[src/rtl/alu_pkg.sv]
// Shared types and defaults for the sequential shift-add multiplier.
package alu_pkg;

    localparam int unsigned DEFAULT_WIDTH = 32;

    typedef enum logic [1:0] {
        ST_IDLE,
        ST_RUN,
        ST_DONE
    } state_t;

endpackage

[src/rtl/seq_adder.sv]
// Plain WIDTH-bit ripple/carry adder with carry-in and carry-out.
module seq_adder #(
    parameter int unsigned WIDTH = 32
) (
    input  logic [WIDTH-1:0] x,
    input  logic [WIDTH-1:0] y,
    input  logic             cin,
    output logic [WIDTH-1:0] sum,
    output logic             cout
);

    assign {cout, sum} = {1'b0, x} + {1'b0, y} + {{WIDTH{1'b0}}, cin};

endmodule

[src/rtl/shift_add_mul_seq.sv]
// Unsigned WIDTH x WIDTH sequential multiplier: one add-and-shift step per cycle,
// fixed WIDTH-cycle run, abortable, with a registered 2*WIDTH product.
module shift_add_mul_seq
    import alu_pkg::*;
#(
    parameter int unsigned WIDTH = DEFAULT_WIDTH
) (
    input  logic               clk,
    input  logic               rst_n,
    input  logic               start,
    input  logic               abort,
    input  logic [WIDTH-1:0]   a,
    input  logic [WIDTH-1:0]   b,
    output logic               busy,
    output logic               done,
    output logic [2*WIDTH-1:0] product
);

    localparam int unsigned CW = $clog2(WIDTH) + 1;
    localparam logic [CW-1:0] LAST = CW'(WIDTH - 1);

    state_t             r_state;
    state_t             w_state_nxt;
    logic [WIDTH-1:0]   r_mcand;
    logic [WIDTH-1:0]   r_acc_hi;
    logic [WIDTH-1:0]   r_acc_lo;
    logic [CW-1:0]      r_count;
    logic [2*WIDTH-1:0] r_product;

    logic [WIDTH-1:0]   w_addend;
    logic [WIDTH-1:0]   w_sum;
    logic               w_cout;
    logic [2*WIDTH-1:0] w_acc_nxt;
    logic               w_load;
    logic               w_step;
    logic               w_last;

    assign w_addend  = r_acc_lo[0] ? r_mcand : '0;
    // Carry-out becomes the new top bit; the low half shifts in the add's LSB.
    assign w_acc_nxt = {w_cout, w_sum, r_acc_lo[WIDTH-1:1]};

    seq_adder #(.WIDTH(WIDTH)) u_adder (
        .x    (r_acc_hi),
        .y    (w_addend),
        .cin  (1'b0),
        .sum  (w_sum),
        .cout (w_cout)
    );

    assign w_load = ((r_state == ST_IDLE) || (r_state == ST_DONE)) && start;
    assign w_step = (r_state == ST_RUN) && !abort;
    assign w_last = w_step && (r_count == LAST);

    always_ff @(posedge clk or negedge rst_n) begin
        if (!rst_n) begin
            r_state <= ST_IDLE;
        end else begin
            r_state <= w_state_nxt;
        end
    end

    always_comb begin
        w_state_nxt = r_state;
        case (r_state)
            ST_IDLE: if (start) w_state_nxt = ST_RUN;
            ST_RUN: begin
                if (abort)                 w_state_nxt = ST_IDLE;
                else if (r_count == LAST)  w_state_nxt = ST_DONE;
            end
            ST_DONE: w_state_nxt = start ? ST_RUN : ST_IDLE;
            default: w_state_nxt = ST_IDLE;
        endcase
    end

    always_comb begin
        busy    = (r_state == ST_RUN);
        done    = (r_state == ST_DONE);
        product = r_product;
    end

    always_ff @(posedge clk or negedge rst_n) begin
        if (!rst_n) begin
            r_mcand   <= '0;
            r_acc_hi  <= '0;
            r_acc_lo  <= '0;
            r_count   <= '0;
            r_product <= '0;
        end else if (w_load) begin
            r_mcand  <= a;
            r_acc_hi <= '0;
            r_acc_lo <= b;
            r_count  <= '0;
        end else if (w_step) begin
            {r_acc_hi, r_acc_lo} <= w_acc_nxt;
            r_count              <= r_count + CW'(1);
            if (w_last) begin
                r_product <= w_acc_nxt;
            end
        end
    end

endmodule

[config.mk]
export PLATFORM = asap7
export DESIGN_NAME = shift_add_mul_seq
export DESIGN_NICKNAME = d
export VERILOG_FILES = /design/src/rtl/alu_pkg.sv /design/src/rtl/seq_adder.sv /design/src/rtl/shift_add_mul_seq.sv
export SDC_FILE = /design/constraint.sdc
export NUM_CORES = 1
export LEC_CHECK = 0
export BUFFER_PORTS_ARGS = -buffer_cell BUFx2_ASAP7_75t_R
export CORE_ASPECT_RATIO = 0.7
export CORE_UTILIZATION = 60
export CORNER = BC
export CTS_CLUSTER_DIAMETER = 40
export DETAILED_ROUTE_END_ITERATION = 7
export PLACE_DENSITY = 0.83
export SLEW_MARGIN = 0
export SYNTH_ARGS = -nofsm -noshare
export SYNTH_HDL_FRONTEND = slang
export SYNTH_SLANG_ARGS = --single-unit
[constraint.sdc]
# times in ps, capacitances in fF
create_clock -name clk -period 480 [get_ports clk]
set_input_delay 24 -clock clk [delete_from_list [all_inputs] [get_ports clk]]
set_output_delay 24 -clock clk [all_outputs]
set_load 2 [all_outputs]
==> results.env, run 1 <==
STATUS='finished clean'
DRT-WIRELENGTH-PER-CELL_UM=2.26
VIA_PER_INST=7.72
DESIGN.FINAL.NETS=1649
FIRST_ITER_VIOLATIONS=430
FILLERINSTANCES=1281
CTS.SINK_COUNT=168
GRT_SETUP_UNREPAIRED='no'
YOSYS_WARNINGS=1
CRIT_ARRIVAL_PS=402
DRT_PASS1_ITERATIONS=4
WORSTPATHMAXFANOUT=52
POST_SYNTH_MAIN_AREA_CONTRIBUTORS='DFFASRHQNx1 (39%), AO21x1 (6.5%), AO31x2 (4.4%)'
TRACK_USAGE=0.135
DRT-TOTAL-WL_MM=3.82
MOST_USED_STANDARD_CELL_BY_INSTANCE_COUNT_AFTER_SYNTHESIS='DFFASRHQNx1'
CP-START-KIND='flip-flop'
END_KIND='flip-flop'
WL_M3_MM=1.82
SYN_INST=1168
AVGSYNTHCELLAREA_UM2=0.140
CELL_DEPTH_OF_THE_WORST_HOLD_PATH=5
DIE_H_UM=15.8
NUMCTSBUFFERS=17
MIN_PATH_TYPE='in -> reg'
YOSYSTOPAREACELL='DFFASRHQNx1'
CLKSLEWWORSTSETUPHOLDPATHS_PS=12
DRC_ERRORS=0
N_ANTENNA_CELL=0
FINAL-SETUP-VIOL-COUNT=0
POWER.COMBINATIONAL.FRACTION=0.446
ROOT_BUFFER='BUFx4'
GRT_START_MAX_NET_PINS=99
TIMING.SLEW.HEADROOM=0.143
CLOCK_SKEW_PS=5.83
HTREEDEPTH=4
FIRST_PASS_GRT_WIRE_LENGTH_MM=5.96
POST_SYNTHESIS_SEQUENTIAL_ELEMENT_COUNT=168
FINALCRITPERIODSHARE=0.713
CP.REQUIRED_PS=540
VDD_IR_DROP_MAX_mV=3.74
GRT_OVERFLOW=0
P_PER_AREA_nW_PER_UM2=10900
WL_M2_MM=1.31
INITIAL_CORE_UTIL=0.614
NETLIST_TOP_CELLS_COUNT='DFFASRHQNx1 (168), INVx1 (136), AO21x1 (121), NOR2x1 (78), BUFx2 (75)'
CELLLEAKAGEPOWER_uW=0.103
SHARE_OF_LAYOUT_CELLS_ABOVE_DRIVE_STRENGTH_1=0.388
TOTAL_DIE_AREA_UM2=343
DIE_W_UM=21.7
DETAILED_PLACE_HPWL_MM=2.60
MINIMUM_PERIOD_IMPLIED_BY_THE_FINAL_WORST_SETUP_SLACK_PS=342
DRV_SLEW=0
GP_ROUTABILITY_CONGESTION=0.603
SYNTH_ASYNC_SR_FLOP_SHARE=1.00
AREA_OVERHEAD_VS_SYNTH_PCT=19.6
VIA_COUNT=13000
WORST-SLEW-PIN-TRANSITION_PS=274
SHARE_SEQ_OF_TOTAL_POWER=0.327
P_CLK_FRAC=0.227
MOST_INSTANTIATED_FLIP_FLOP_CELL_IN_THE_SYNTHESIS_NETLIST='DFFASRHQNx1'
INSERTION_DELAY_PS=66
DETAILROUTE.WIRELENGTH.M4_UM=575
REG2REG_DEPTH=9
PIN_COUNT=134
REPORT.FINAL.HOLD_VIOL_COUNT=0
YS_SEQ_AREA_FRAC=0.391
TIMING.SETUP.TNS_PS=0
BUFFER_LEVELS_ON_THE_LONGEST_CLOCK_PATH=2
FMAX_MHz=2920
FINAL_ANTENNA_NET_COUNT=0
SYN-CELL-AREA_UM2=163
MAX_CAP_VIOLATIONS=0
FLOORPLAN.ROWS=50
VIAS_IN_THE_FIRST_GLOBAL_ROUTE=11700
NET_SW_POWER_uW=831
POST_SYNTH_NUM_CELL_TYPES=41
SWITCH_SHARE=0.391
TOTALPOWERFINAL_uW=2120
QUANTITY_OF_I_O_BUFFERS_INSERTED_ON_PORTS=133
SYNTH.TOP_CELL.AREA_SHARE=0.391
FLOORPLAN.CORE_AREA_UM2=265
CRITICALPATHCATEGORY='reg -> reg'
INTERNAL_POWER_uW=1290
CTS_TREE='done'
-- per-stage QoR --
stage                     worst slack [ps]  hold WS, ps  area [um^2]  cells   util
after floorplan                        116         7.10          170   1335      -
after global placement                 156         18.7          177   1495  0.669
after detailed placement               153         19.0          177   1495  0.669
after CTS                              149       0.0625          195   1688  0.734
after global routing                   133         1.59          195   1689  0.734
final                                  138         4.76          195   1689  0.734
-- flip-flops by register name, summed over array words and instances, names as in the netlist --
name and flops:
r_mcand 32, r_acc_lo 32, r_state 2, r_count 6, r_acc_hi 32, product 64
-- layout make-up --
type	instances	area, um^2	share of cell area
tie cells	168	7.35	0.0377
well taps	100	2.92	0.0150
clock buffers	24	4.77	0.0245
multi-input cells	777	86.5	0.444
repair buffers	311	23.0	0.118
inverters	137	6.02	0.0309
clock inverters	4	0.583	0.00299
flip-flops and latches	168	63.7	0.327
-- power by group through the flow --
stage	sequential (uW)	combinational, uW	clock [uW]
global placement	697	875	0
CTS	691	933	482
detailed placement	700	882	0
finish	694	947	483
floorplan	619	884	0
global route	701	977	502
-- final timing paths --
kind / startpoint / slack (ps) / end
setup / recovery: r_acc_lo[0] / 138 / product[59]
hold / removal: a[4] / 5 / r_mcand[4]
setup reg to reg: r_acc_lo[0] / 138 / product[59]
hold reg to reg: product[45] / 40 / product[45]
max in group asynchronous: rst_n / 355 / r_mcand[24]
min in group asynchronous: rst_n / 8 / r_mcand[13]
-- worst max-delay path: stages, from the launching register on --
cell and delay (ps):
DFFASRHQNx1 51, BUFx6f 25, NOR2x1 33, XNOR2x2 33
AO31x2 19, AO22x1 29, AO221x1 24, OA211x2 30
OR3x1 27, AO31x2 17
-- placed cells by master (no fill, tap or decap), types with 4 or more instances in the layout --
cell type    synthesis  final
AO221x1              6      6
DFFASRHQNx1        168    168
BUFx10               0     16
BUFx2               75    298
OAI22x1             24     24
XNOR2x2             43     43
OA211x2             17     17
XOR2x2              30     30
INVx1              136    135
AO31x2              31     31
AND4x1              11     11
MAJx2               21     21
OR3x1               49     49
AO22x1               4      4
OA21x2              44     44
OAI21x1             22     22
NAND2x1             49     49
BUFx3                5     10
OR2x2               25     25
AND3x1              41     41
AOI21x1             25     25
AND2x2              60     60
AO32x1              53     53
AOI211x1             6      6
NOR2x1              78     78
BUFx8                0      4
TIEHIx1              1    168
AO21x1             121    121
-- layer usage --
| metal | global-route usage | vias up | part of all wire |
|---|---|---|---|
| M1 | - | 4656 | - |
| M2 | 0.329 | 7078 | 0.34 |
| M3 | 0.268 | 1175 | 0.48 |
| M4 | 0.0405 | 138 | 0.15 |
| M5 | 0.0256 | 0 | 0.030 |
| M6 | 0 | 0 | 0 |
| M7 | 0 | - | 0 |
-- what timing repair did --
item,in CTS,in global routing
hold endpoints to repair,103,7
hold buffers,165,1
endpoints found under the setup margin,0,0
setup buffers,0,0
resized for setup,0,0
-- kinds of logic after synthesis --
family,count (synthesis),synth area share
XOR/XNOR,74,0.0729
flip-flops,168,0.391
AND/OR/NAND/NOR,321,0.175
adder cells (fa/ha/maj),22,0.0182
other,1,0.000268
buffers and inverters,222,0.0781
AO/OA/AOI/OAI,360,0.264
Power figures use the tool's default switching activity.
==> run 2, diff against run 1 <==
- clock period: 480 -> 340 ps (I/O delays scaled with it)
==> results.env, run 2 (synthesis gave the netlist of run 1 again) <==
NUMCTSBUFFERS=17  # unchanged
STATUS='finished clean'  # unchanged
CTS.HOLD.BUFFERS_ADDED=199  # was 165
DESIGN.FINAL.NETS=1699  # was 1649
MOST_COMMON_LIBRARY_CELL_IN_THE_LAYOUT_IGNORING_FILL_AND_TAPS='BUFx2'  # unchanged
CRITICALPATHCATEGORY='reg -> reg'  # unchanged
PIN_COUNT=134  # unchanged
CTS_TREE='done'  # unchanged
POST_CTS_RESIZE_COUNT=0  # unchanged
WORSTPATHMAXFANOUT=31  # was 52
CRIT-REG2REG-LAUNCH='r_acc_lo[0]'  # unchanged
CELL_DEPTH_OF_THE_WORST_HOLD_PATH=5  # unchanged
REG2REG_SLACK_PS=31  # was 138 ps
DIE_W_UM=21.7  # unchanged
CTS.SINK_COUNT=168  # unchanged
DRT_PASS1_ITERATIONS=4  # unchanged
DRT-TOTAL-WL_MM=3.99  # was 3.82 mm
GRT_START_MAX_NET_PINS=57  # was 99
TOTAL_DIE_AREA_UM2=343  # unchanged
DRC_ERRORS=0  # unchanged
CRITICAL_PATH.REG2REG.ENDPOINT='r_acc_hi[26]'  # was product[59]
GRT_OVERFLOW=0  # unchanged
VIAS_IN_THE_FIRST_GLOBAL_ROUTE=12000  # was 11700
LAYOUT.CELLS.MOST_COMMON_LIST='BUFx2 (339), DFFASRHQNx1 (168), TIEHIx1 (168)'  # was BUFx2 (298), DFFASRHQNx1 (168), TIEHIx1 (168)
FLOORPLAN.CORE_AREA_UM2=265  # unchanged
MIN_PATH_TYPE='in -> reg'  # unchanged
DETAILED_PLACE_HPWL_MM=2.69  # was 2.60 mm
FINAL-SETUP-VIOL-COUNT=0  # unchanged
CP-START-KIND='flip-flop'  # unchanged
FINAL_ANTENNA_NET_COUNT=0  # unchanged
SHARE_OF_LAYOUT_CELLS_ABOVE_DRIVE_STRENGTH_1=0.408  # was 0.388
P_PER_AREA_nW_PER_UM2=15100  # was 10900 nW/um^2
VIA_PER_INST=7.59  # was 7.72
TRACK_USAGE=0.141  # was 0.135
FIRST_PASS_GRT_WIRE_LENGTH_MM=6.14  # was 5.96 mm
N_ANTENNA_CELL=0  # unchanged
GP_ROUTABILITY_CONGESTION=0.613  # was 0.603
REPORT.FINAL.HOLD_VIOL_COUNT=0  # unchanged
FMAX_MHz=3230  # was 2920 MHz
CP.REQUIRED_PS=399  # was 540 ps
GRT_SETUP_UNREPAIRED='no'  # unchanged
CLKSLEWWORSTSETUPHOLDPATHS_PS=13  # was 12 ps
CELLLEAKAGEPOWER_uW=0.105  # was 0.103 uW
CLOCK_SKEW_PS=5.78  # was 5.83 ps
DIE_H_UM=15.8  # unchanged
TIMING.SETUP.TNS_PS=0  # unchanged
CRIT_START='r_acc_lo[0]'  # unchanged
CRIT_SLOWEST_CELL='DFFASRHQNx1'  # unchanged
FIRST_ITER_VIOLATIONS=354  # was 430
WORST-SLEW-PIN-TRANSITION_PS=193  # was 274 ps
DRT-WIRELENGTH-PER-CELL_UM=2.29  # was 2.26 um
FINALCRITPERIODSHARE=0.910  # was 0.713
POST-CTS-SETUP-BUFFERS=0  # unchanged
CRIT_ARRIVAL_PS=369  # was 402 ps
WORST_SETUP_PATH_ENDPOINT='r_acc_hi[26]'  # was product[59]
INITIAL_CORE_UTIL=0.614  # unchanged
INSERTION_DELAY_PS=67  # was 66 ps
LARGEST_REGISTER_FFS=64  # unchanged
AREA_OVERHEAD_VS_SYNTH_PCT=21.9  # was 19.6%
VDD_IR_DROP_MAX_mV=5.42  # was 3.74 mV
MAX_CAP_VIOLATIONS=0  # unchanged
BUFFER_LEVELS_ON_THE_LONGEST_CLOCK_PATH=2  # unchanged
VIA_COUNT=13200  # was 13000
END_KIND='flip-flop'  # unchanged
MINIMUM_PERIOD_IMPLIED_BY_THE_FINAL_WORST_SETUP_SLACK_PS=309  # was 342 ps
DRV_SLEW=0  # unchanged
REG2REG_DEPTH=9  # unchanged
TOTALPOWERFINAL_uW=3000  # was 2120 uW
FLOORPLAN.ROWS=50  # unchanged
ROOT_BUFFER='BUFx4'  # unchanged
TIMING.SLEW.HEADROOM=0.396  # was 0.143
QUANTITY_OF_I_O_BUFFERS_INSERTED_ON_PORTS=133  # unchanged
CP_CELL_SEQUENCE='BUFx3 -> NOR2x1 -> XNOR2x1 -> AO32x2 -> AO21x1 -> AO32x1 -> AO21x1 -> OR3x1 -> AO32x1'  # was BUFx6f -> NOR2x1 -> XNOR2x2 -> AO31x2 -> AO22x1 -> AO221x1 -> OA211x2 -> OR3x1 -> AO31x2
CRITPATHMAXSTAGEDELAY_PS=49  # was 51 ps
HTREEDEPTH=4  # unchanged
==> run 2: changes by cell type in the layout (fill, tap and decap cells not counted), sizes merged <==
| cell | previous run | this run |
|---|---|---|
| INV | 140 | 144 |
| BUF | 335 | 384 |
==> run 2: per-stage QoR <==
step           setup slack (ps)  instance area (um^2)  hold WS (ps)   util  instances
2_1_floorplan            0.0799                   171        0.0965      -       1335
3_3_place_gp               44.4                   179          31.8  0.673       1507
3_5_place_dp               39.2                   179          31.5  0.673       1507
4_1_cts                    34.5                   198         0.119  0.747       1737
5_1_grt                    25.5                   199         0.566  0.748       1742
6_report                   30.6                   199          4.07  0.748       1742
==> run 2: report_power, final <==
part	switching, uW	internal, uW	total (uW)
combinational	683	674	1360
sequential	216	766	982
clock	300	358	657
total	1200	1800	3000
==> run 2: layout make-up <==
cell class,count,area (um^2)
Multi-Input combinational cell,777,86.5
Clock buffer,23,4.23
Sequential cell,168,63.7
Clock inverter,8,0.948
Fill cell,1253,66.7
Tap cell,100,2.92
Timing Repair Buffer,361,27.0
Inverter,137,6.02
Tie cell,168,7.35
==> run 2: worst min-delay path by stage <==
stage / startpoint / end / slack (ps)
floorplan: rst_n / product[0] / 0.1
global placement: a[9] / r_mcand[9] / 32
detailed placement: rst_n / r_mcand[13] / 31
CTS: a[30] / r_mcand[30] / 0.1
global route: b[3] / r_acc_lo[3] / 0.6
finish: b[3] / r_acc_lo[3] / 4
==> run 2: per-layer routing <==
metal	track usage	part of all wire	wire length [um]
M3	0.284	0.48	1930
M6	0	0.00075	3
M5	0.0328	0.035	139
M4	0.0436	0.15	605
M2	0.328	0.33	1310
M7	0	0	0
==> run 2: worst max-delay path, delay by kind of cell, from the launching register on <==
family	cells	cell delay (ps)
compound gates	5	130
buf+inv	1	43
xor+xnor	1	24
simple gates	2	46
flops	1	49
